This run uses the ASAP7 PDK with modified .lib files. The gates' delay, capacitance and power values were changed, so the results differ from those of the original ASAP7. The other PDK files (.lef, .gds, wire RC) are unchanged.

===== config.mk =====
export PLATFORM = asap7
export DESIGN_NAME = sseg_scan
export DESIGN_NICKNAME = d
export VERILOG_FILES = /design/src/rtl/sseg_pkg.sv /design/src/rtl/sseg_glyph.sv /design/src/rtl/sseg_scan.sv
export SDC_FILE = /design/constraint.sdc
export NUM_CORES = 1
export LEC_CHECK = 0
export BUFFER_PORTS_ARGS = -buffer_cell BUFx2_ASAP7_75t_R
export CAP_MARGIN = 25
export CORE_MARGIN = 1
export CORE_UTILIZATION = 55
export CORNER = TC
export DETAILED_ROUTE_END_ITERATION = 10
export PLACE_DENSITY = 0.78
export SETUP_SLACK_MARGIN = 50.0
export SYNTH_ARGS = -nofsm -noshare
export SYNTH_HDL_FRONTEND = slang
export SYNTH_SLANG_ARGS = --single-unit
export TC_NLDM_LIB_FILES = /design/modified/asap7sc7p5t_AO_RVT_TT_nldm_211120.lib /design/modified/asap7sc7p5t_INVBUF_RVT_TT_nldm_220122.lib /design/modified/asap7sc7p5t_OA_RVT_TT_nldm_211120.lib /design/modified/asap7sc7p5t_SIMPLE_RVT_TT_nldm_211120.lib /design/modified/asap7sc7p5t_SEQ_RVT_TT_nldm_220123.lib

===== constraint.sdc =====
# times in ps, capacitances in fF
create_clock -name clk -period 400 [get_ports clk]
set_clock_uncertainty 15 [all_clocks]
set_input_delay 0 -clock clk [delete_from_list [all_inputs] [get_ports clk]]
set_output_delay 0 -clock clk [all_outputs]
set_load 0.5 [all_outputs]

===== src/rtl/sseg_pkg.sv =====
// Shared constants for the seven-segment scan driver:
// glyph table, segment bit positions and the blank value.
package sseg_pkg;

  localparam logic [6:0] GLYPH [16] = '{
    7'h7E, 7'h30, 7'h6D, 7'h79,
    7'h33, 7'h5B, 7'h5F, 7'h70,
    7'h7F, 7'h7B, 7'h77, 7'h1F,
    7'h4E, 7'h3D, 7'h4F, 7'h47
  };

  localparam int SEG_DP = 7;
  localparam int SEG_A  = 6;
  localparam int SEG_B  = 5;
  localparam int SEG_C  = 4;
  localparam int SEG_D  = 3;
  localparam int SEG_E  = 2;
  localparam int SEG_F  = 1;
  localparam int SEG_G  = 0;

  localparam logic [7:0] OFF = 8'h00;

endpackage


===== src/rtl/sseg_glyph.sv =====
// Nibble to active-high a..g segments; A-F blank
// unless hex glyphs are enabled.
module sseg_glyph
  import sseg_pkg::*;
(
  input  logic [3:0] nib,
  input  logic       hex_en,
  output logic [6:0] seg
);

  always_comb begin
    seg = GLYPH[nib];
    if (!hex_en && nib > 4'd9)
      seg = 7'h00;
  end

endmodule


===== src/rtl/sseg_scan.sv =====
// Multiplexed seven-segment scanner with frame
// snapshot, PWM dimming and leading-zero blanking.
module sseg_scan
  import sseg_pkg::*;
#(
  parameter int DIGITS  = 8,
  parameter int DIV_W   = 17,
  parameter int SEG_LOW = 1,
  parameter int AN_LOW  = 1
) (
  input  logic                  clk,
  input  logic                  rst,
  input  logic [4*DIGITS-1:0]   dat,
  input  logic [DIGITS-1:0]     dp,
  input  logic                  hex_en,
  input  logic                  lz_en,
  input  logic [2:0]            bright,
  input  logic                  en,
  output logic [7:0]            seg,
  output logic [DIGITS-1:0]     an,
  output logic                  frame_strb
);

  localparam int IW = (DIGITS > 1) ? $clog2(DIGITS) : 1;
  localparam logic [7:0] SEG_INV =
    (SEG_LOW != 0) ? 8'hFF : 8'h00;
  localparam logic [DIGITS-1:0] AN_INV =
    (AN_LOW != 0) ? '1 : '0;

  logic [DIV_W-1:0]  p;
  logic [IW-1:0]     idx;
  logic [3:0]        nib_s [DIGITS];
  logic [DIGITS-1:0] dp_s;
  logic              hex_s;
  logic              lz_s;
  logic              p_max;
  logic              snap;
  logic [DIGITS-1:0] blank;
  logic              run;
  logic [6:0]        glyph;
  logic              lit;
  logic [7:0]        seg_n;
  logic [DIGITS-1:0] an_n;

  assign p_max = (p == '1);
  assign snap  = p_max && (idx == IW'(DIGITS - 1));

  always_ff @(posedge clk or posedge rst) begin
    if (rst) begin
      p   <= '0;
      idx <= '0;
    end else begin
      p <= p + 1'b1;
      if (p_max)
        idx <= (idx == IW'(DIGITS - 1)) ? '0 : idx + 1'b1;
    end
  end

  always_ff @(posedge clk or posedge rst) begin
    if (rst) begin
      for (int i = 0; i < DIGITS; i++)
        nib_s[i] <= '0;
      dp_s  <= '0;
      hex_s <= 1'b0;
      lz_s  <= 1'b0;
    end else if (snap) begin
      for (int i = 0; i < DIGITS; i++)
        nib_s[i] <= dat[4*i +: 4];
      dp_s  <= dp;
      hex_s <= hex_en;
      lz_s  <= lz_en;
    end
  end

  // Blanking runs from the top digit down and stops
  // at the first non-zero nibble or set dp.
  always_comb begin
    blank = '0;
    run   = lz_s;
    for (int i = DIGITS - 1; i > 0; i--) begin
      run      = run && (nib_s[i] == 4'd0) && !dp_s[i];
      blank[i] = run;
    end
  end

  sseg_glyph u_glyph (
    .nib    (nib_s[idx]),
    .hex_en (hex_s),
    .seg    (glyph)
  );

  assign lit = en
            && (p[DIV_W-1 -: 3] <= bright)
            && !blank[idx];

  always_comb begin
    seg_n = OFF;
    an_n  = '0;
    if (lit) begin
      an_n                = DIGITS'(1) << idx;
      seg_n[SEG_DP]       = dp_s[idx];
      seg_n[SEG_A:SEG_G]  = glyph;
    end
  end

  always_ff @(posedge clk or posedge rst) begin
    if (rst) begin
      seg        <= OFF ^ SEG_INV;
      an         <= AN_INV;
      frame_strb <= 1'b0;
    end else begin
      seg        <= seg_n ^ SEG_INV;
      an         <= an_n ^ AN_INV;
      frame_strb <= snap;
    end
  end

endmodule

===== asap7_excerpts/config.mk =====
# From asap7/config.mk (excerpt)
# The design's config.mk overrides what is set with ?=.
export DONT_USE_CELLS          = *x1p*_ASAP7* *xp*_ASAP7*
export DONT_USE_CELLS          += SDF* ICG*
export PLACE_DENSITY ?= 0.60
export MIN_ROUTING_LAYER       ?= M2
export MIN_CLK_ROUTING_LAYER   ?= M4
export MAX_ROUTING_LAYER       ?= M7

===== asap7_excerpts/tech.lef =====
# From asap7/lef/asap7_tech_1x_201209.lef (excerpt)
LAYER M1
  TYPE ROUTING ;
  DIRECTION VERTICAL ;
  PITCH 0.036 ;
  WIDTH 0.018 ;
END M1
LAYER M2
  TYPE ROUTING ;
  DIRECTION HORIZONTAL ;
  WIDTH 0.018 ;
  PITCH 0.045 0.036 ;
END M2
LAYER M3
  TYPE ROUTING ;
  DIRECTION VERTICAL ;
  PITCH 0.036 ;
  WIDTH 0.018 ;
END M3
LAYER M4
  TYPE ROUTING ;
  DIRECTION HORIZONTAL ;
  PITCH 0.048 ;
  WIDTH 0.024 ;
END M4
LAYER M5
  TYPE ROUTING ;
  DIRECTION VERTICAL ;
  PITCH 0.048 ;
  WIDTH 0.024 ;
END M5
LAYER M6
  TYPE ROUTING ;
  DIRECTION HORIZONTAL ;
  PITCH 0.064 ;
  WIDTH 0.032 ;
END M6
LAYER M7
  TYPE ROUTING ;
  DIRECTION VERTICAL ;
  PITCH 0.064 ;
  WIDTH 0.032 ;
  TYPE ROUTING ;
  DIRECTION VERTICAL ;
END M7
# From asap7/lef/asap7sc7p5t_28_R_1x_220121a.lef (excerpt)
SITE asap7sc7p5t
  CLASS CORE ;
  SIZE 0.054 BY 0.270 ;
END asap7sc7p5t

===== asap7_excerpts/setRC.tcl =====
# From asap7/setRC.tcl (excerpt)
# Resistance in kohm and capacitance in fF, per um of wire. Final timing uses extracted values instead.
set_layer_rc -layer M2 -resistance 4.62311E-02 -capacitance 1.84542E-01
set_layer_rc -layer M3 -resistance 3.63251E-02 -capacitance 1.53955E-01
set_layer_rc -layer M4 -resistance 2.03083E-02 -capacitance 1.89434E-01
set_layer_rc -layer M5 -resistance 1.93005E-02 -capacitance 1.71593E-01
set_layer_rc -layer M6 -resistance 1.18619E-02 -capacitance 1.76146E-01
set_layer_rc -layer M7 -resistance 1.25311E-02 -capacitance 1.47030E-01
set_wire_rc -signal -resistance 3.23151E-02 -capacitance 1.73323E-01
set_wire_rc -clock -resistance 5.13971E-02 -capacitance 1.44549E-01

===== asap7_excerpts/modified/cells.lib =====
/* modified .lib: these are not the original PDK's values */
/* An excerpt, not the whole library; the values are the modified ones that the flow read. Cells:
   for some kinds of gate, the type with the most total area after synthesis of the first run. It
   also covers part of the worst setup path after synthesis of the first run. Some of that path's
   arcs have their delay table, with only the index points near the path's slews and loads. Of an
   arc's conditions, only those that set its delay on the path are kept. Further tables are
   examples, with their first few index points only. All files have the units and conditions of the
   first. Other cells, attributes and tables are omitted. */
/* /design/modified/asap7sc7p5t_AO_RVT_TT_nldm_211120.lib (modified) */
library (asap7sc7p5t_AO_RVT_TT_nldm_211120) {
  delay_model : table_lookup;
  capacitive_load_unit (1,ff);
  leakage_power_unit : "1pW";
  time_unit : "1ps";
  voltage_unit : "1V";
  input_threshold_pct_fall : 50;
  input_threshold_pct_rise : 50;
  nom_voltage : 0.7;
  output_threshold_pct_fall : 50;
  output_threshold_pct_rise : 50;
  slew_lower_threshold_pct_fall : 10;
  slew_lower_threshold_pct_rise : 10;
  slew_upper_threshold_pct_fall : 90;
  slew_upper_threshold_pct_rise : 90;
  lu_table_template (delay_template_7x7_x1) {
    variable_1 : input_net_transition;
    variable_2 : total_output_net_capacitance;
  }
  cell (AO21x1_ASAP7_75t_R) {
    area : 0.08748;
    leakage_power () {
      value : 154.093;
    }
    pin (Y) {
      direction : output;
      function : "(A1 * A2) + (B)";
      max_capacitance : 46.08;
      timing () {
        related_pin : "A1";
        timing_sense : positive_unate;
        timing_type : combinational;
        cell_rise (delay_template_7x7_x1) {
          index_1 ("5, 10, 20");
          index_2 ("0.72, 1.44, 2.88");
          values ( \
            "14.9774, 17.917, 23.2587", \
            "15.9726, 18.9108, 24.2476", \
            "17.8006, 20.742, 26.0896" \
          );
        }
      }
    }
    pin (A1) {
      direction : input;
      capacitance : 0.594947;
    }
    pin (A2) {
      direction : input;
      capacitance : 0.609921;
    }
    pin (B) {
      direction : input;
      capacitance : 0.610689;
    }
  }
}
/* /design/modified/asap7sc7p5t_INVBUF_RVT_TT_nldm_220122.lib (modified) */
library (asap7sc7p5t_INVBUF_RVT_TT_nldm_211120) {
  lu_table_template (delay_template_7x7_x1) {
    variable_1 : input_net_transition;
    variable_2 : total_output_net_capacitance;
  }
  cell (BUFx12f_ASAP7_75t_R) {
    area : 0.26244;
    pin (Y) {
      direction : output;
      function : "A";
      max_capacitance : 368.64;
      timing () {
        related_pin : "A";
        timing_sense : positive_unate;
        timing_type : combinational;
        cell_fall (delay_template_7x7_x1) {
          index_1 ("10, 20, 40");
          index_2 ("5.76, 11.52, 23.04");
          values ( \
            "13.5911, 15.3662, 18.334", \
            "16.2169, 17.9855, 20.9327", \
            "20.6916, 22.5187, 25.5473" \
          );
        }
      }
    }
    pin (A) {
      direction : input;
      capacitance : 2.36631;
    }
  }
  cell (BUFx2_ASAP7_75t_R) {
    area : 0.0729;
    leakage_power () {
      value : 117.326;
    }
    pin (Y) {
      direction : output;
      function : "A";
      max_capacitance : 92.16;
    }
    pin (A) {
      direction : input;
      capacitance : 0.539622;
    }
  }
  cell (INVx1_ASAP7_75t_R) {
    area : 0.04374;
    leakage_power () {
      value : 60.879;
    }
    pin (Y) {
      direction : output;
      function : "!A";
      max_capacitance : 46.08;
      timing () {
        related_pin : "A";
        timing_sense : negative_unate;
        timing_type : combinational;
        cell_rise (delay_template_7x7_x1) {
          index_1 ("5, 10");
          index_2 ("0.72, 1.44, 2.88");
          values ( \
            "6.21643, 8.85712, 14.018", \
            "7.82942, 10.4543, 15.5816" \
          );
        }
      }
    }
    pin (A) {
      direction : input;
      capacitance : 0.719116;
    }
  }
}
/* /design/modified/asap7sc7p5t_OA_RVT_TT_nldm_211120.lib (modified) */
library (asap7sc7p5t_OA_RVT_TT_nldm_211120) {
  lu_table_template (delay_template_7x7_x1) {
    variable_1 : input_net_transition;
    variable_2 : total_output_net_capacitance;
  }
  power_lut_template (power_template_7x7_x1) {
    variable_1 : input_transition_time;
    variable_2 : total_output_net_capacitance;
  }
  cell (OA21x2_ASAP7_75t_R) {
    area : 0.10206;
    leakage_power () {
      value : 128.032;
    }
    pin (Y) {
      direction : output;
      function : "(A1 * B) + (A2 * B)";
      max_capacitance : 92.16;
      timing () {
        related_pin : "B";
        timing_sense : positive_unate;
        timing_type : combinational;
        when : "(A1 * !A2)";
        cell_rise (delay_template_7x7_x1) {
          index_1 ("5, 10, 20");
          index_2 ("1.44, 2.88");
          values ( \
            "20.9211, 24.4517", \
            "22.0259, 25.5548", \
            "24.2231, 27.7464" \
          );
        }
      }
      internal_power () {
        related_pin : "B";
        when : "(!A1 * A2)";
        rise_power (power_template_7x7_x1) {
          index_1 ("5, 10, 20");
          index_2 ("1.44, 2.88");
          values ( \
            "0.173348, 0.181725", \
            "0.169653, 0.177777", \
            "0.165476, 0.169238" \
          );
        }
      }
    }
    pin (A1) {
      direction : input;
      capacitance : 0.709996;
    }
    pin (A2) {
      direction : input;
      capacitance : 0.74866;
    }
    pin (B) {
      direction : input;
      capacitance : 0.732997;
    }
  }
}
/* /design/modified/asap7sc7p5t_SIMPLE_RVT_TT_nldm_211120.lib (modified) */
library (asap7sc7p5t_SIMPLE_RVT_TT_nldm_211120) {
  lu_table_template (delay_template_7x7_x1) {
    variable_1 : input_net_transition;
    variable_2 : total_output_net_capacitance;
  }
  power_lut_template (power_template_7x7_x1) {
    variable_1 : input_transition_time;
    variable_2 : total_output_net_capacitance;
  }
  cell (AND2x2_ASAP7_75t_R) {
    area : 0.08748;
    leakage_power () {
      value : 92.8673;
    }
    pin (Y) {
      direction : output;
      function : "(A * B)";
      max_capacitance : 92.16;
      timing () {
        related_pin : "A";
        timing_sense : positive_unate;
        timing_type : combinational;
        cell_rise (delay_template_7x7_x1) {
          index_1 ("5, 10");
          index_2 ("1.44, 2.88, 5.76");
          values ( \
            "15.5011, 18.3594, 23.3256", \
            "16.4673, 19.3171, 24.3024" \
          );
        }
      }
    }
    pin (A) {
      direction : input;
      capacitance : 0.536492;
    }
    pin (B) {
      direction : input;
      capacitance : 0.584217;
    }
  }
  cell (MAJx2_ASAP7_75t_R) {
    area : 0.13122;
    leakage_power () {
      value : 123.884;
    }
    pin (Y) {
      direction : output;
      function : "(A * B) + (A * C) + (B * C)";
      max_capacitance : 92.16;
      timing () {
        related_pin : "A";
        timing_sense : positive_unate;
        timing_type : combinational;
        cell_rise (delay_template_7x7_x1) {
          index_1 ("5, 10, 20");
          index_2 ("1.44, 2.88, 5.76");
          values ( \
            "14.6104, 17.2029, 21.6049", \
            "15.6049, 18.1923, 22.5941", \
            "17.7858, 20.363, 24.7643" \
          );
        }
      }
    }
    pin (A) {
      direction : input;
      capacitance : 0.585666;
    }
    pin (B) {
      direction : input;
      capacitance : 1.10516;
    }
    pin (C) {
      direction : input;
      capacitance : 0.93983;
    }
  }
  cell (NAND2x1_ASAP7_75t_R) {
    area : 0.08748;
    leakage_power () {
      value : 125.905;
    }
    pin (Y) {
      direction : output;
      function : "(!A) + (!B)";
      max_capacitance : 46.08;
      timing () {
        related_pin : "B";
        timing_sense : negative_unate;
        timing_type : combinational;
        cell_rise (delay_template_7x7_x1) {
          index_1 ("5, 10, 20");
          index_2 ("0.72, 1.44");
          values ( \
            "6.56682, 8.95643", \
            "7.92636, 10.2715", \
            "10.3806, 13.0883" \
          );
        }
      }
      internal_power () {
        related_pin : "B";
        rise_power (power_template_7x7_x1) {
          index_1 ("5, 10");
          index_2 ("0.72, 1.44, 2.88");
          values ( \
            "0.219101, 0.227817, 0.234876", \
            "0.210482, 0.21731, 0.225209" \
          );
        }
      }
    }
    pin (A) {
      direction : input;
      capacitance : 1.23773;
    }
    pin (B) {
      direction : input;
      capacitance : 1.23791;
    }
  }
  cell (NOR2x1_ASAP7_75t_R) {
    area : 0.08748;
    leakage_power () {
      value : 91.9103;
    }
    pin (Y) {
      direction : output;
      function : "(!A * !B)";
      max_capacitance : 46.08;
      timing () {
        related_pin : "A";
        timing_sense : negative_unate;
        timing_type : combinational;
        cell_rise (delay_template_7x7_x1) {
          index_1 ("5, 10, 20");
          index_2 ("0.72, 1.44");
          values ( \
            "9.8759, 12.8614", \
            "11.4759, 14.4849", \
            "14.0162, 17.3645" \
          );
        }
      }
    }
    pin (A) {
      direction : input;
      capacitance : 0.931265;
    }
    pin (B) {
      direction : input;
      capacitance : 0.945977;
    }
  }
  cell (OR3x1_ASAP7_75t_R) {
    area : 0.08748;
    leakage_power () {
      value : 109.653;
    }
    pin (Y) {
      direction : output;
      function : "(A) + (B) + (C)";
      max_capacitance : 46.08;
      timing () {
        related_pin : "B";
        timing_sense : positive_unate;
        timing_type : combinational;
        cell_fall (delay_template_7x7_x1) {
          index_1 ("20, 40, 80");
          index_2 ("0.72, 1.44");
          values ( \
            "24.7729, 27.6426", \
            "28.3571, 31.2618", \
            "33.7529, 36.8058" \
          );
        }
      }
    }
    pin (A) {
      direction : input;
      capacitance : 0.68615;
    }
    pin (B) {
      direction : input;
      capacitance : 0.641552;
    }
    pin (C) {
      direction : input;
      capacitance : 0.641884;
    }
  }
  cell (TIEHIx1_ASAP7_75t_R) {
    area : 0.04374;
    leakage_power () {
      value : 0.815455;
    }
    pin (H) {
      direction : output;
      function : "1";
    }
  }
  cell (XOR2x2_ASAP7_75t_R) {
    area : 0.16038;
    leakage_power () {
      value : 256.046;
    }
    pin (Y) {
      direction : output;
      function : "(A * !B) + (!A * B)";
      max_capacitance : 92.16;
      timing () {
        related_pin : "A";
        timing_sense : positive_unate;
        timing_type : combinational;
        when : "!B";
        cell_rise (delay_template_7x7_x1) {
          index_1 ("5, 10");
          index_2 ("1.44, 2.88");
          values ( \
            "15.9022, 18.5991", \
            "16.7349, 19.43" \
          );
        }
      }
    }
    pin (A) {
      direction : input;
      capacitance : 1.01292;
    }
    pin (B) {
      direction : input;
      capacitance : 1.06923;
    }
  }
}
/* /design/modified/asap7sc7p5t_SEQ_RVT_TT_nldm_220123.lib (modified) */
library (asap7sc7p5t_SEQ_RVT_TT_nldm_220123) {
  lu_table_template (delay_template_7x7) {
    variable_1 : input_net_transition;
    variable_2 : total_output_net_capacitance;
  }
  power_lut_template (passive_power_template_7x1) {
    variable_1 : input_transition_time;
  }
  cell (DFFASRHQNx1_ASAP7_75t_R) {
    area : 0.37908;
    leakage_power () {
      value : 253.928;
    }
    pin (QN) {
      direction : output;
      function : "IQN";
      max_capacitance : 46.08;
      timing () {
        related_pin : "CLK";
        timing_sense : non_unate;
        timing_type : rising_edge;
        cell_fall (delay_template_7x7) {
          index_1 ("5, 10, 20");
          index_2 ("2.88, 5.76");
          values ( \
            "44.3626, 53.2259", \
            "45.504, 54.3672", \
            "47.7221, 56.5869" \
          );
        }
      }
    }
    pin (CLK) {
      direction : input;
      capacitance : 0.611027;
      internal_power () {
        when : "(!D * !RESETN * !SETN * !QN)";
        rise_power (passive_power_template_7x1) {
          index_1 ("5, 10");
          values ( \
            "0.267014, 0.264108" \
          );
        }
      }
    }
    pin (D) {
      direction : input;
      capacitance : 0.741416;
    }
    pin (RESETN) {
      direction : input;
      capacitance : 0.976523;
    }
    pin (SETN) {
      direction : input;
      capacitance : 1.42487;
    }
    ff (IQN,IQNN) {
      clear : "!SETN";
      clocked_on : "CLK";
      next_state : "!D";
      preset : "!RESETN";
    }
  }
}

The following results are with the modified .lib, not the original.
* The excerpt's cells in the synthesized netlist of the first run
Cells by type:
- DFFASRHQNx1 | number 79, area of all instances 29.947 um^2
- OA21x2 | number 45, area of all instances 4.593 um^2
- NAND2x1 | number 46, area of all instances 4.024 um^2
- AO21x1 | number 27, area of all instances 2.362 um^2
- AND2x2 | number 25, area of all instances 2.187 um^2
- OR3x1 | number 24, area of all instances 2.100 um^2
- XOR2x2 | number 10, area of all instances 1.604 um^2
- INVx1 | number 32, area of all instances 1.400 um^2
- BUFx2 | number 12, area of all instances 0.875 um^2
- NOR2x1 | number 6, area of all instances 0.525 um^2
- BUFx12f | number 1, area of all instances 0.262 um^2
- MAJx2 | number 2, area of all instances 0.262 um^2
- TIEHIx1 | number 1, area of all instances 0.044 um^2
- types not in the excerpt (18) | number 81, area of all instances 8.879 um^2
- all cells | number 391, area of all instances 59.064 um^2

* Slew, load and delay along the worst setup path after synthesis of the first run
OpenSTA, ideal clock, no wires.
Start of the path: kind register -> register, launch clock arrival 0.0 ps
Arc by arc:
- DFFASRHQNx1 | arc CLK->QN, edge in and out rise->fall, slew at the input 0.0 ps, output load 4.44 fF, cell delay 48.0 ps, output arrival 48.0 ps
- OR5x1 | arc A->Y, edge in and out fall->fall, slew at the input 31.7 ps, output load 2.92 fF, cell delay 43.8 ps, output arrival 91.8 ps
- OR3x1 | arc C->Y, edge in and out fall->fall, slew at the input 25.5 ps, output load 0.64 fF, cell delay 25.4 ps, output arrival 117.2 ps
- BUFx3 | arc A->Y, edge in and out fall->fall, slew at the input 9.3 ps, output load 6.17 fF, cell delay 18.4 ps, output arrival 135.6 ps
- OR3x1 | arc A->Y, edge in and out fall->fall, slew at the input 13.8 ps, output load 4.10 fF, cell delay 33.4 ps, output arrival 169.0 ps
- OR4x1 | arc D->Y, edge in and out fall->fall, slew at the input 27.1 ps, output load 2.50 fF, cell delay 39.8 ps, output arrival 208.7 ps
- OR3x1 | arc B->Y, edge in and out fall->fall, slew at the input 21.1 ps, output load 0.64 fF, cell delay 24.6 ps, output arrival 233.4 ps
- BUFx3 | arc A->Y, edge in and out fall->fall, slew at the input 9.1 ps, output load 4.50 fF, cell delay 16.8 ps, output arrival 250.2 ps
- BUFx6f | arc A->Y, edge in and out fall->fall, slew at the input 11.1 ps, output load 7.89 fF, cell delay 16.3 ps, output arrival 266.5 ps
- BUFx12f | arc A->Y, edge in and out fall->fall, slew at the input 10.2 ps, output load 12.38 fF, cell delay 15.6 ps, output arrival 282.1 ps
- NAND2x1 | arc B->Y, edge in and out fall->rise, slew at the input 9.6 ps, output load 0.73 fF, cell delay 7.9 ps, output arrival 290.0 ps
- OA21x2 | arc B->Y, edge in and out rise->rise, slew at the input 13.6 ps, output load 0.74 fF, cell delay 21.1 ps, output arrival 311.1 ps
End of the path: arrival time 311.1 ps, data required time 372.6 ps, path slack 61.5 ps

The following results are with the modified .lib, not the original.
==> results of run 1 <==
[what timing repair did]
action / in CTS / in global routing
setup buffers: 4 / 6
endpoints found under the setup margin: 45 / 36
hold buffers: 126 / 81
hold endpoints to repair: 84 / 30
pin swaps: 0 / 2
gates resized for setup: 3 / 2
[area by class of cell]
| cell class | count | area, um^2 | area share |
|---|---|---|---|
| sequential | 79 | 29.9 | 0.346 |
| multi-input combinational | 256 | 25.6 | 0.296 |
| timing repair buffer | 288 | 21.5 | 0.248 |
| tie | 79 | 3.46 | 0.0399 |
| tap | 76 | 2.22 | 0.0256 |
| clock inverter | 7 | 1.71 | 0.0197 |
| inverter | 33 | 1.52 | 0.0175 |
| clock buffer | 9 | 0.656 | 0.00757 |
[cells in the mapped netlist, types with 3 or more instances]
master,n,area (um^2)
OR3x1,24,2.10
OA211x2,8,0.933
OA21x2,45,4.59
OAI21x1,6,0.700
NAND2x1,46,4.02
AO221x1,4,0.583
DFFASRHQNx1,79,29.9
XOR2x2,10,1.60
OR2x2,19,1.66
AND2x2,25,2.19
INVx1,32,1.40
OR4x1,3,0.306
BUFx3,8,0.700
AND3x1,3,0.262
AO21x1,27,2.36
XNOR2x2,3,0.481
AND4x1,11,1.12
BUFx2,12,0.875
AOI211x1,3,0.525
NOR2x1,6,0.525
AND5x1,4,0.467
[cell usage in the layout (no fill, tap or decap), types with 4 or more instances in the layout]
master	n
AND2x2	25
AND4x1	11
AND5x1	4
AO21x1	27
AO221x1	4
BUFx2	280
BUFx3	15
CKINVDCx6p67	4
DFFASRHQNx1	79
INVx1	29
NAND2x1	46
NOR2x1	6
OA211x2	8
OA21x2	45
OAI21x1	6
OR2x2	19
OR3x1	23
TIEHIx1	79
XOR2x2	10
[flip-flops by register name (all words and copies together), names as in the netlist]
signal,flops
an,8
dp_s,8
frame_strb,1
hex_s,1
idx,3
lz_s,1
nib_s,32
p,17
seg,8
[stage by stage]
stage	hold slack [ps]	cells	power, W	cell area, um^2
2_1_floorplan	-1.49	469	0.000162	62.5
3_3_place_gp	11.1	594	0.000178	68.2
3_5_place_dp	11.2	594	0.000179	68.2
4_1_cts	-28.6	740	0.000390	80.2
5_1_grt	3.92	827	0.000426	86.7
6_report	2.06	827	0.000417	86.7
[layer usage]
layer	GRT usage	up-vias	wire length, um
M7	0	-	0
M6	0	0	0
M5	0.0373	0	76
M4	0.0300	81	206
M3	0.212	512	804
M2	0.223	2798	439
M1	-	1951	-
[worst register-to-register path, stage delays in order (launching register included)]
cell         delay (ps)
DFFASRHQNx1          47
OR5x1                47
OR3x1                29
OR3x2                34
OR4x1                36
OR3x1                36
BUFx16f              26
NAND2x1              45
OA21x2               25
[power by group through the flow]
stage / logic [W] / registers, W / clock network [W]
2_1_floorplan: 0.0000149 / 0.000147 / 0
3_3_place_gp: 0.0000312 / 0.000147 / 0
3_5_place_dp: 0.0000314 / 0.000147 / 0
4_1_cts: 0.0000636 / 0.000142 / 0.000185
5_1_grt: 0.0000904 / 0.000142 / 0.000194
6_report: 0.0000876 / 0.000142 / 0.000187
[kinds of logic after synthesis]
group / count (synthesis)
DFF: 79
AOI/OAI and AO/OA: 99
buffers and inverters: 55
other: 1
adders and majority gates: 2
xor gates and xnor gates: 13
and+or+nand+nor: 142
[how the worst max path moves through the flow]
stage | from | depth (start not counted) | end
6_report | p[4] | 8 | nib_s[12]
5_1_grt | p[0] | 8 | nib_s[12]
4_1_cts | p[4] | 8 | nib_s[1]
3_5_place_dp | p[0] | 8 | nib_s[16]
3_3_place_gp | p[0] | 8 | nib_s[3]
2_1_floorplan | p[0] | 11 | nib_s[27]
==> impl_metrics.csv, run 1 <==
group,metric,value,unit
outcome,status,"finished, final reports clean",
synth,synth_cell_types,31,
setup_path,cp_common_cell,"OR3x1",
cells_and_area,drive_above_1_share,0.563,
synth,synth_seq_cells,79,
routing,firstDrtPassIters,4,
setup_path,cpPeakStageDelay,47,ps
synth,netlist_instances,391,
place,dp_slack,47.7,ps
setup_path,cp_slowest_cell,"DFFASRHQNx1",
floorplanning,core,106,um^2
synth,synth-adder-area-share,0.00444,
sta,setup_ws,45.8,ps
pwr,internal-power,0.000266,W
synth,synth-main-ff-cell,"DFFASRHQNx1",
setup_path,crit_type,"reg -> reg",
setup_path,timing.rr.start,"p[4]",
pwr,clkPwrFrac,0.450,
synth,synth_comb_area_leader,"simple AND/OR/NAND/NOR gates",
clock_tree,cts_sinks,79,
setup_path,cp_max_fo,76,
place,gp_congestion,0.552,
setup_path,crit_path_start_kind,"flip-flop",
synth,synth-compound-area-share,0.178,
routing,wire_per_inst,1.85,um
sta,rsz0062_at_grt,"yes",
setup_path,path_cells,"OR5x1, OR3x1, OR3x2, OR4x1, OR3x1, BUFx16f, NAND2x1, OA21x2",
synth,synth-xor-area-share,0.0353,
place,port_buffers,64,
grt,grt_pass1_wl,2010,um
setup_path,rr_worst_depth,8,
routing,routed_via_density,6.46,
pwr,power_leakage,67.4,nW
sta,fmax,2820,MHz
grt,grt_pass1_vias,4365,
setup_path,crit_required,428,ps
clock_tree,cts_tree,"built",
sta,worstMarginPinSlew,123,ps
setup_path,critical-path-top-delay-family,"simple AND/OR/NAND/NOR gates",
synth,yosysSeqAreaShare,0.507,
routing,drt-total-wl,1530,um
grt,grt_overflow,0,
cells_and_area,fin_nets,794,
sta,setup_tns,0,ps
pwr,p_sw,0.000151,W
synth,yosys.area_share.simple,0.216,
routing,ant_nets,0,
pwr,powerDensity,4810,nW/um^2
cells_and_area,area_growth,46.8,%
cells_and_area,diodes,0,
floorplanning,start_util,0.558,
setup_path,worst_r2r_endpoint,"nib_s[12]",
place,hpwl,768,um
clock_tree,cts_buffer_depth,2,
sta,slew_headroom,0.615,
synth,synthArstFlopShare,1.00,
sta,hold_viol,0,
cells_and_area,final_core_util,0.819,
clock_tree,ctsHtreeMaxLevel,3,
clock_tree,clk_latency,58,ps
setup_path,cp_data_arrival_time,382,ps
routing,vias,5342,
floorplanning,die_h,12.4,um
floorplanning,rows,38,
cells_and_area,fill_cells,396,
pwr,ir_drop,2.60,mV
clock_tree,clk_pin_slew,45,ps
grt,grt_max_degree,77,
clock_tree,ctsRootBufferMaster,"BUFx2",
pwr,combPwrFrac,0.210,
setup_path,reg2reg_slack,46,ps
sta,finalMaxSlewViolations,0,
synth,syn_avg_cell_area,0.151,um^2
sta,finalCritPeriodShare,0.885,
routing,drc,0,
pwr,p_sw_frac,0.362,
floorplanning,dieArea,153,um^2
hold_path,hold_class,"in -> async",
setup_path,endpoint_kind,"flip-flop",
setup_path,crit_buf_inv,1,
pwr,pwr-share-seq,0.340,
floorplanning,ioPinCount,65,
synth,synth_area,59.1,um^2
sta,fin_crit,354,ps
sta,final-setup-viol-count,0,
synth,ys_warn_count,1,
floorplanning,die_w,12.4,um
clock_tree,numCtsBuffers,9,
routing,drtIter0Drc,142,
grt,grt_usage,0.102,
job,cap_viol_max_count,0,
Note: power is estimated with default switching activity, not from simulation.
==> run 2, diff against run 1 <==
--- a/config.mk
+++ b/config.mk
@@ -11,9 +11,11 @@
 export CORE_UTILIZATION = 55
 export CORNER = TC
 export DETAILED_ROUTE_END_ITERATION = 10
-export PLACE_DENSITY = 0.78
+export PLACE_DENSITY = 0.77
 export SETUP_SLACK_MARGIN = 50.0
 export SYNTH_ARGS = -nofsm -noshare
 export SYNTH_HDL_FRONTEND = slang
+export SYNTH_HIERARCHICAL = 1
+export SYNTH_MINIMUM_KEEP_SIZE = 0
 export SYNTH_SLANG_ARGS = --single-unit
 export TC_NLDM_LIB_FILES = /design/modified/asap7sc7p5t_AO_RVT_TT_nldm_211120.lib /design/modified/asap7sc7p5t_INVBUF_RVT_TT_nldm_220122.lib /design/modified/asap7sc7p5t_OA_RVT_TT_nldm_211120.lib /design/modified/asap7sc7p5t_SIMPLE_RVT_TT_nldm_211120.lib /design/modified/asap7sc7p5t_SEQ_RVT_TT_nldm_220123.lib
The following results are with the modified .lib, not the original.
==> run 2 against run 1 <==
- final cell count grew 8.0%
- sequential share of layout area decreased by 4.4 points
- combinational power hardly changed
- synthesized cell count rose by 17%
- highest routed layer unchanged
- setup slack gained 20 ps
- via count rose by 9.9%
- largest cell class is now multi-input gates
- routed wire length is 9.2% higher
==> impl_metrics.csv, run 2 <==
group,metric,value,unit
cells_and_area,instances_no_fill,893,
floorplanning,die_w,13.4,um
clock_tree,clk_latency,51,ps
routing,drt-total-wl,1670,um
synth,ys_warn_count,33,
routing,firstDrtPassIters,4,
setup_path,crit_type,"reg -> reg",
sta,finalCritPeriodShare,0.835,
synth,yosysSeqAreaShare,0.419,
clock_tree,cts_resized,0,
routing,wire_per_inst,1.87,um
synth,synth_seq_cells,79,
sta,hold_viol,0,
sta,finalMaxSlewViolations,0,
pwr,pwr-share-seq,0.356,
setup_path,worst_r2r_endpoint,"seg[5]",
synth,synth_area,71.5,um^2
pwr,ir_drop,3.31,mV
pwr,p_sw_frac,0.277,
setup_path,timing.rr.start,"idx[1]",
routing,ant_nets,0,
grt,grt_pass1_wl,2480,um
grt,grt_max_degree,44,
clock_tree,cts_sinks,79,
sta,fin_crit,334,ps
cells_and_area,layout_commonest_cell,"BUFx2",
cells_and_area,top_register,"nib_s",
cells_and_area,top_regs,"nib_s: 32 flops, p: 17 flops",
cells_and_area,area_growth,38.6,%
synth,syn_avg_cell_area,0.157,um^2
cells_and_area,fin_nets,854,
hold_path,hold_class,"in -> reg",
pwr,powerDensity,5160,nW/um^2
synth,synth_area_leaders,"DFFASRHQNx1 42%, OA31x2 13%, AOI21x1 7.3%",
sta,worstMarginPinSlew,172,ps
setup_path,crit_end,"seg[5]",
place,place_inst,656,
setup_path,crit_path_start_kind,"flip-flop",
routing,vias,5869,
setup_path,cp_data_arrival_time,357,ps
setup_path,rr_worst_depth,12,
job,cap_viol_max_count,0,
place,hpwl,982,um
floorplanning,die_h,13.4,um
routing,drtIter0Drc,89,
routing,drc,0,
synth,yosysTopAreaCellShare,0.419,
grt,grt_overflow,0,
setup_path,cp_max_fo,23,
sta,setup_tns,0,ps
cells_and_area,largest_reg_flops,32,
setup_path,crit_required,423,ps
setup_path,endpoint_kind,"flip-flop",
floorplanning,dieArea,180,um^2
pwr,combPwrFrac,0.171,
synth,synth_cell_types,39,
sta,rsz0062_at_grt,"no",
pwr,power_leakage,78.7,nW
sta,slew_headroom,0.462,
clock_tree,cts_tree,"built",
sta,setup_ws,66.1,ps
synth,synth-main-ff-cell,"DFFASRHQNx1",
clock_tree,numCtsBuffers,9,
synth,synth_commonest_cells,"86 x INVx1, 79 x DFFASRHQNx1, 45 x AOI21x1, 42 x OA31x2, 21 x BUFx2",
floorplanning,rows,41,
synth,synth.most_common_cell,"INVx1",
outcome,status,"finished, final reports clean",
grt,grt_usage,0.108,
pwr,p_sw,0.000142,W
routing,routed_via_density,6.57,
cells_and_area,fill_cells,488,
clock_tree,clk_pin_slew,25,ps
setup_path,reg2reg_slack,66,ps
cells_and_area,final_cell_mix,"284 x BUFx2, 85 x INVx1, 79 x DFFASRHQNx1, 79 x TIEHIx1, 45 x AOI21x1",
synth,synthArstFlopShare,1.00,
clock_tree,cts_buffer_depth,2,
pwr,power,0.000512,W
place,gp_congestion,0.604,
cells_and_area,diodes,0,
floorplanning,core,126,um^2
pwr,internal-power,0.000370,W
place,port_buffers,64,
place,dp_slack,54.2,ps
setup_path,worstSetupStartpoint,"idx[1]",
floorplanning,ioPinCount,65,
floorplanning,start_util,0.570,
sta,fmax,2990,MHz
sta,final-setup-viol-count,0,
pwr,clkPwrFrac,0.473,
clock_tree,ctsHtreeMaxLevel,3,
clock_tree,ctsRootBufferMaster,"BUFx4",
cells_and_area,drive_above_1_share,0.530,
grt,grt_pass1_vias,5152,
synth,synth.largest_area_cell,"DFFASRHQNx1",
synth,netlist_instances,456,
==> run 2: how the worst min path moves through the flow <==
stage	to	slack [ps]	depth (start not counted)	from
after floorplan	nib_s[30]	-8	2	dat[2]
after global placement	dp_s[1]	5	3	dp[1]
after detailed placement	nib_s[23]	5	3	dat[11]
after CTS	nib_s[30]	-48	3	dat[2]
after global routing	dp_s[1]	2	7	dp[1]
final	dp_s[2]	3	7	dp[2]
==> run 2: area by class of cell <==
class                      count  area, um^2  area share
multi-input combinational    250        34.4       0.347
sequential                    79        29.9       0.302
timing repair buffer         298        22.6       0.228
inverter                      89        4.01      0.0404
tie                           79        3.46      0.0348
tap                           82        2.39      0.0241
clock buffer                  10        1.36      0.0137
clock inverter                 6       0.991      0.0100
==> run 2: timing repair <==
| action | 4_1_cts | 5_1_grt |
|---|---|---|
| hold buffers | 136 | 84 |
| setup buffers | 0 | 1 |
| endpoints found under the setup margin | 0 | 3 |
| endpoints found under the hold margin | 71 | 69 |
==> run 2: cells by family (layout without fill, tap and decap cells) <==
| logic type | after synthesis | in the layout | share of synthesized area |
|---|---|---|---|
| AO/OA/AOI/OAI | 157 | 157 | 0.341 |
| flip-flops | 79 | 79 | 0.419 |
| AND/OR/NAND/NOR | 78 | 78 | 0.107 |
| XOR/XNOR | 15 | 15 | 0.0336 |
| other | 1 | 79 | 0.000611 |
| buffers and inverters | 126 | 403 | 0.0999 |
==> run 2: metal layers <==
layer  up-vias  track usage  routed length (um)
M7           -            0                   0
M6           0            0                   0
M5           0       0.0326                  60
M4          59       0.0330                 160
M3         399        0.233                 915
M2        3222        0.226                 529
M1        2189            -                   -
==> run 2: critical path, stage by stage, from the launching register on <==
cell and delay, ps:
DFFASRHQNx1 42, BUFx3 35, NAND2x1 23, OR2x2 23, OA211x2 34, AOI22x1 14, BUFx3 26, OR2x6 22
OA21x2 20, OA21x2 22, OAI21x1 11, INVx1 9, AO211x2 21
==> run 2: per-stage QoR <==
step	utilization	area, um^2	hold WS [ps]
after floorplan	-	75.0	-8.40
after global placement	0.639	80.2	4.84
after detailed placement	0.643	80.7	5.21
after CTS	0.740	92.9	-47.8
after global routing	0.790	99.2	2.06
final	0.790	99.2	2.90
==> run 2: power groups by stage <==
stage / Combinational (W) / Sequential [W] / Clock [W]
detailed placement: 0.0000400 / 0.000188 / 0
global route: 0.0000905 / 0.000182 / 0.000251
floorplan: 0.0000207 / 0.000188 / 0
global placement: 0.0000373 / 0.000188 / 0
CTS: 0.0000661 / 0.000182 / 0.000242
finish: 0.0000874 / 0.000182 / 0.000242
==> run 3, diff against run 2 <==
--- a/config.mk
+++ b/config.mk
@@ -8,10 +8,10 @@
 export BUFFER_PORTS_ARGS = -buffer_cell BUFx2_ASAP7_75t_R
 export CAP_MARGIN = 25
 export CORE_MARGIN = 1
-export CORE_UTILIZATION = 55
+export CORE_UTILIZATION = 54
 export CORNER = TC
 export DETAILED_ROUTE_END_ITERATION = 10
-export PLACE_DENSITY = 0.77
+export PLACE_DENSITY = 0.79
 export SETUP_SLACK_MARGIN = 50.0
 export SYNTH_ARGS = -nofsm -noshare
 export SYNTH_HDL_FRONTEND = slang
==> constraint.sdc (replaced) <==
# times in ps, capacitances in fF
create_clock -name clk -period 300 [get_ports clk]
set_clock_uncertainty 15 [all_clocks]
set_input_delay 0 -clock clk [delete_from_list [all_inputs] [get_ports clk]]
set_output_delay 0 -clock clk [all_outputs]
set_load 0.5 [all_outputs]
The following results are with the modified .lib, not the original.
==> run 3 against run 2 <==
- the flow now finishes with violations (negative hold slack, negative setup slack)
- non-clock buffer count is 44 higher
- first-iteration DRC count grew 34%
- routed wire length up 5.7%
- sequential power increased by 34%
- final cell count up 5.0%
- maximum frequency is 10% higher
- clock-buffer cell count is 2 higher
- setup slack got worse by 69 ps
- via count is 4.1% higher
- utilization rose by 1.3 points
- sequential share of layout area is 1.5 points lower
- highest routed layer unchanged
==> impl_metrics.csv, run 3 (synthesis results as in run 2) <==
group,metric,value,unit
cells_and_area,diodes,0,
pwr,pwr-share-seq,0.344,
routing,wl_m3,962,um
cells_and_area,top_register,"nib_s",
routing,ant_nets,0,
sta,whs,-1.06,ps
sta,fin_crit,303,ps
clock_tree,numCtsBuffers,9,
cells_and_area,top_regs,"nib_s: 32 flops, p: 17 flops",
cells_and_area,instances_no_fill,938,
pwr,p_sw,0.000171,W
place,gp_congestion,0.570,
grt,grt_overflow,0,
setup_path,crit_required,321,ps
floorplanning,core,130,um^2
cells_and_area,final_core_util,0.804,
routing,highest_layer,"M5",
cells_and_area,fin_nets,898,
pwr,internal-power,0.000536,W
setup_path,cp_common_cell,"BUFx6f",
clock_tree,ctsHtreeMaxLevel,3,
grt,grt_usage,0.110,
floorplanning,die_h,13.5,um
sta,slew_headroom,0.635,
routing,wl_m2,542,um
pwr,clkPwrFrac,0.480,
clock_tree,cts_sinks,79,
hold_path,hold_class,"in -> reg",
outcome,status,"finished with violations",
pwr,combPwrFrac,0.176,
sta,rsz0062_at_grt,"yes",
sta,fmax,3300,MHz
setup_path,worst_r2r_endpoint,"seg[4]",
setup_path,cpPeakStageDelay,44,ps
routing,firstDrtPassIters,4,
cells_and_area,layout_commonest_cell,"BUFx2",
setup_path,worstSetupStartpoint,"idx[1]",
clock_tree,clk_latency,50,ps
setup_path,reg2reg_slack,-3,ps
setup_path,endpoint_kind,"flip-flop",
routing,routed_via_density,6.51,
setup_path,cp_max_fo,7,
routing,wl_m4,181,um
routing,drc,0,
grt,grt_pass1_vias,5455,
setup_path,rr_worst_depth,12,
sta,setup_ws,-2.71,ps
floorplanning,start_util,0.551,
setup_path,timing.rr.start,"idx[1]",
sta,finalCritPeriodShare,1.01,
place,place_inst,680,
grt,grt_pass1_wl,2540,um
pwr,power_leakage,90.1,nW
place,hpwl,994,um
pwr,powerDensity,6780,nW/um^2
job,cap_viol_max_count,0,
routing,drt-total-wl,1760,um
setup_path,crit_end,"seg[4]",
clock_tree,cts_tree,"built",
floorplanning,rows,42,
sta,setup_tns,-8.39,ps
setup_path,crit_type,"reg -> reg",
clock_tree,ctsRootBufferMaster,"BUFx4",
clock_tree,cts_buffer_depth,2,
routing,vias,6109,
place,port_buffers,64,
floorplanning,dieArea,183,um^2
grt,grt_max_degree,48,
cells_and_area,area_growth,45.8,%
cells_and_area,final_cell_mix,"272 x BUFx2, 83 x INVx1, 79 x DFFASRHQNx1, 79 x TIEHIx1, 47 x BUFx3",
floorplanning,ioPinCount,65,
sta,hold_viol,2,
cells_and_area,largest_reg_flops,32,
cells_and_area,drive_above_1_share,0.560,
pwr,p_sw_frac,0.242,
sta,finalMaxSlewViolations,0,
routing,drtIter0Drc,119,
outcome,violations,"negative hold slack, negative setup slack",
routing,wire_per_inst,1.88,um
setup_path,cp_slowest_cell,"DFFASRHQNx1",
floorplanning,die_w,13.5,um
setup_path,path_cells,"BUFx6f, NAND2x1, OR2x2, OA211x2, AOI22x1, BUFx6f, INVx5, BUFx6f, AO21x1, AO221x1, INVx1, AO211x2",
setup_path,crit_path_start_kind,"flip-flop",
sta,final-setup-viol-count,4,
sta,worstMarginPinSlew,117,ps
setup_path,cp_data_arrival_time,324,ps
pwr,ir_drop,4.05,mV
clock_tree,clk_pin_slew,21,ps
==> run 3: power by group through the flow <==
stage	logic [W]	registers [W]	clock network (W)
floorplan	0.0000275	0.000251	0
global placement	0.0000500	0.000250	0
detailed placement	0.0000503	0.000250	0
CTS	0.000100	0.000243	0.000340
global route	0.000128	0.000243	0.000351
finish	0.000124	0.000243	0.000340
==> run 3: how the worst min path moves through the flow <==
stage	start	to	cells past startpoint
floorplan	dat[2]	nib_s[30]	2
global placement	dat[0]	nib_s[28]	3
detailed placement	dat[1]	nib_s[29]	3
CTS	hex_en	hex_s	6
global route	dp[6]	dp_s[6]	7
finish	dp[6]	dp_s[6]	7
==> run 3: repair_timing <==
action	CTS	global route
gates resized for setup	16	13
pin swaps	13	16
endpoints found under the hold margin	78	36
hold buffers	146	61
setup buffers	24	8
setup endpoints to repair	53	33
cloned	2	2
==> run 3: area by class of cell <==
type                    count  area (um^2)
multi-input cells         250         34.6
flip-flops and latches     79         29.9
repair buffers            342         27.7
fillers                   473         25.5
inverters                  89         4.16
tie cells                  79         3.46
well taps                  84         2.45
clock buffers              12         1.76
clock inverters             3        0.219
==> run 3: worst max-delay path, delay by kind of cell, from the launching register on <==
| kind | cells | cell delay (ps) |
|---|---|---|
| simple gates | 2 | 33 |
| flops | 1 | 44 |
| buf+inv | 5 | 70 |
| compound gates | 5 | 123 |
==> run 3: routing by layer <==
layer | global-route usage | vias to the layer above
M7 | 0 | -
M4 | 0.0344 | 79
M1 | - | 2276
M3 | 0.244 | 492
M6 | 0 | 0
M5 | 0.0381 | 0
M2 | 0.218 | 3262
==> run 3: stage by stage <==
stage	area (um^2)	power (W)	setup slack, ps	hold slack (ps)
2_1_floorplan	75.6	0.000278	5.16	-8.40
3_3_place_gp	82.8	0.000300	6.51	4.82
3_5_place_dp	82.8	0.000301	3.06	5.29
4_1_cts	98.4	0.000683	4.12	-15.1
5_1_grt	104	0.000722	-6.30	-1.12
6_report	104	0.000707	-2.71	-1.06
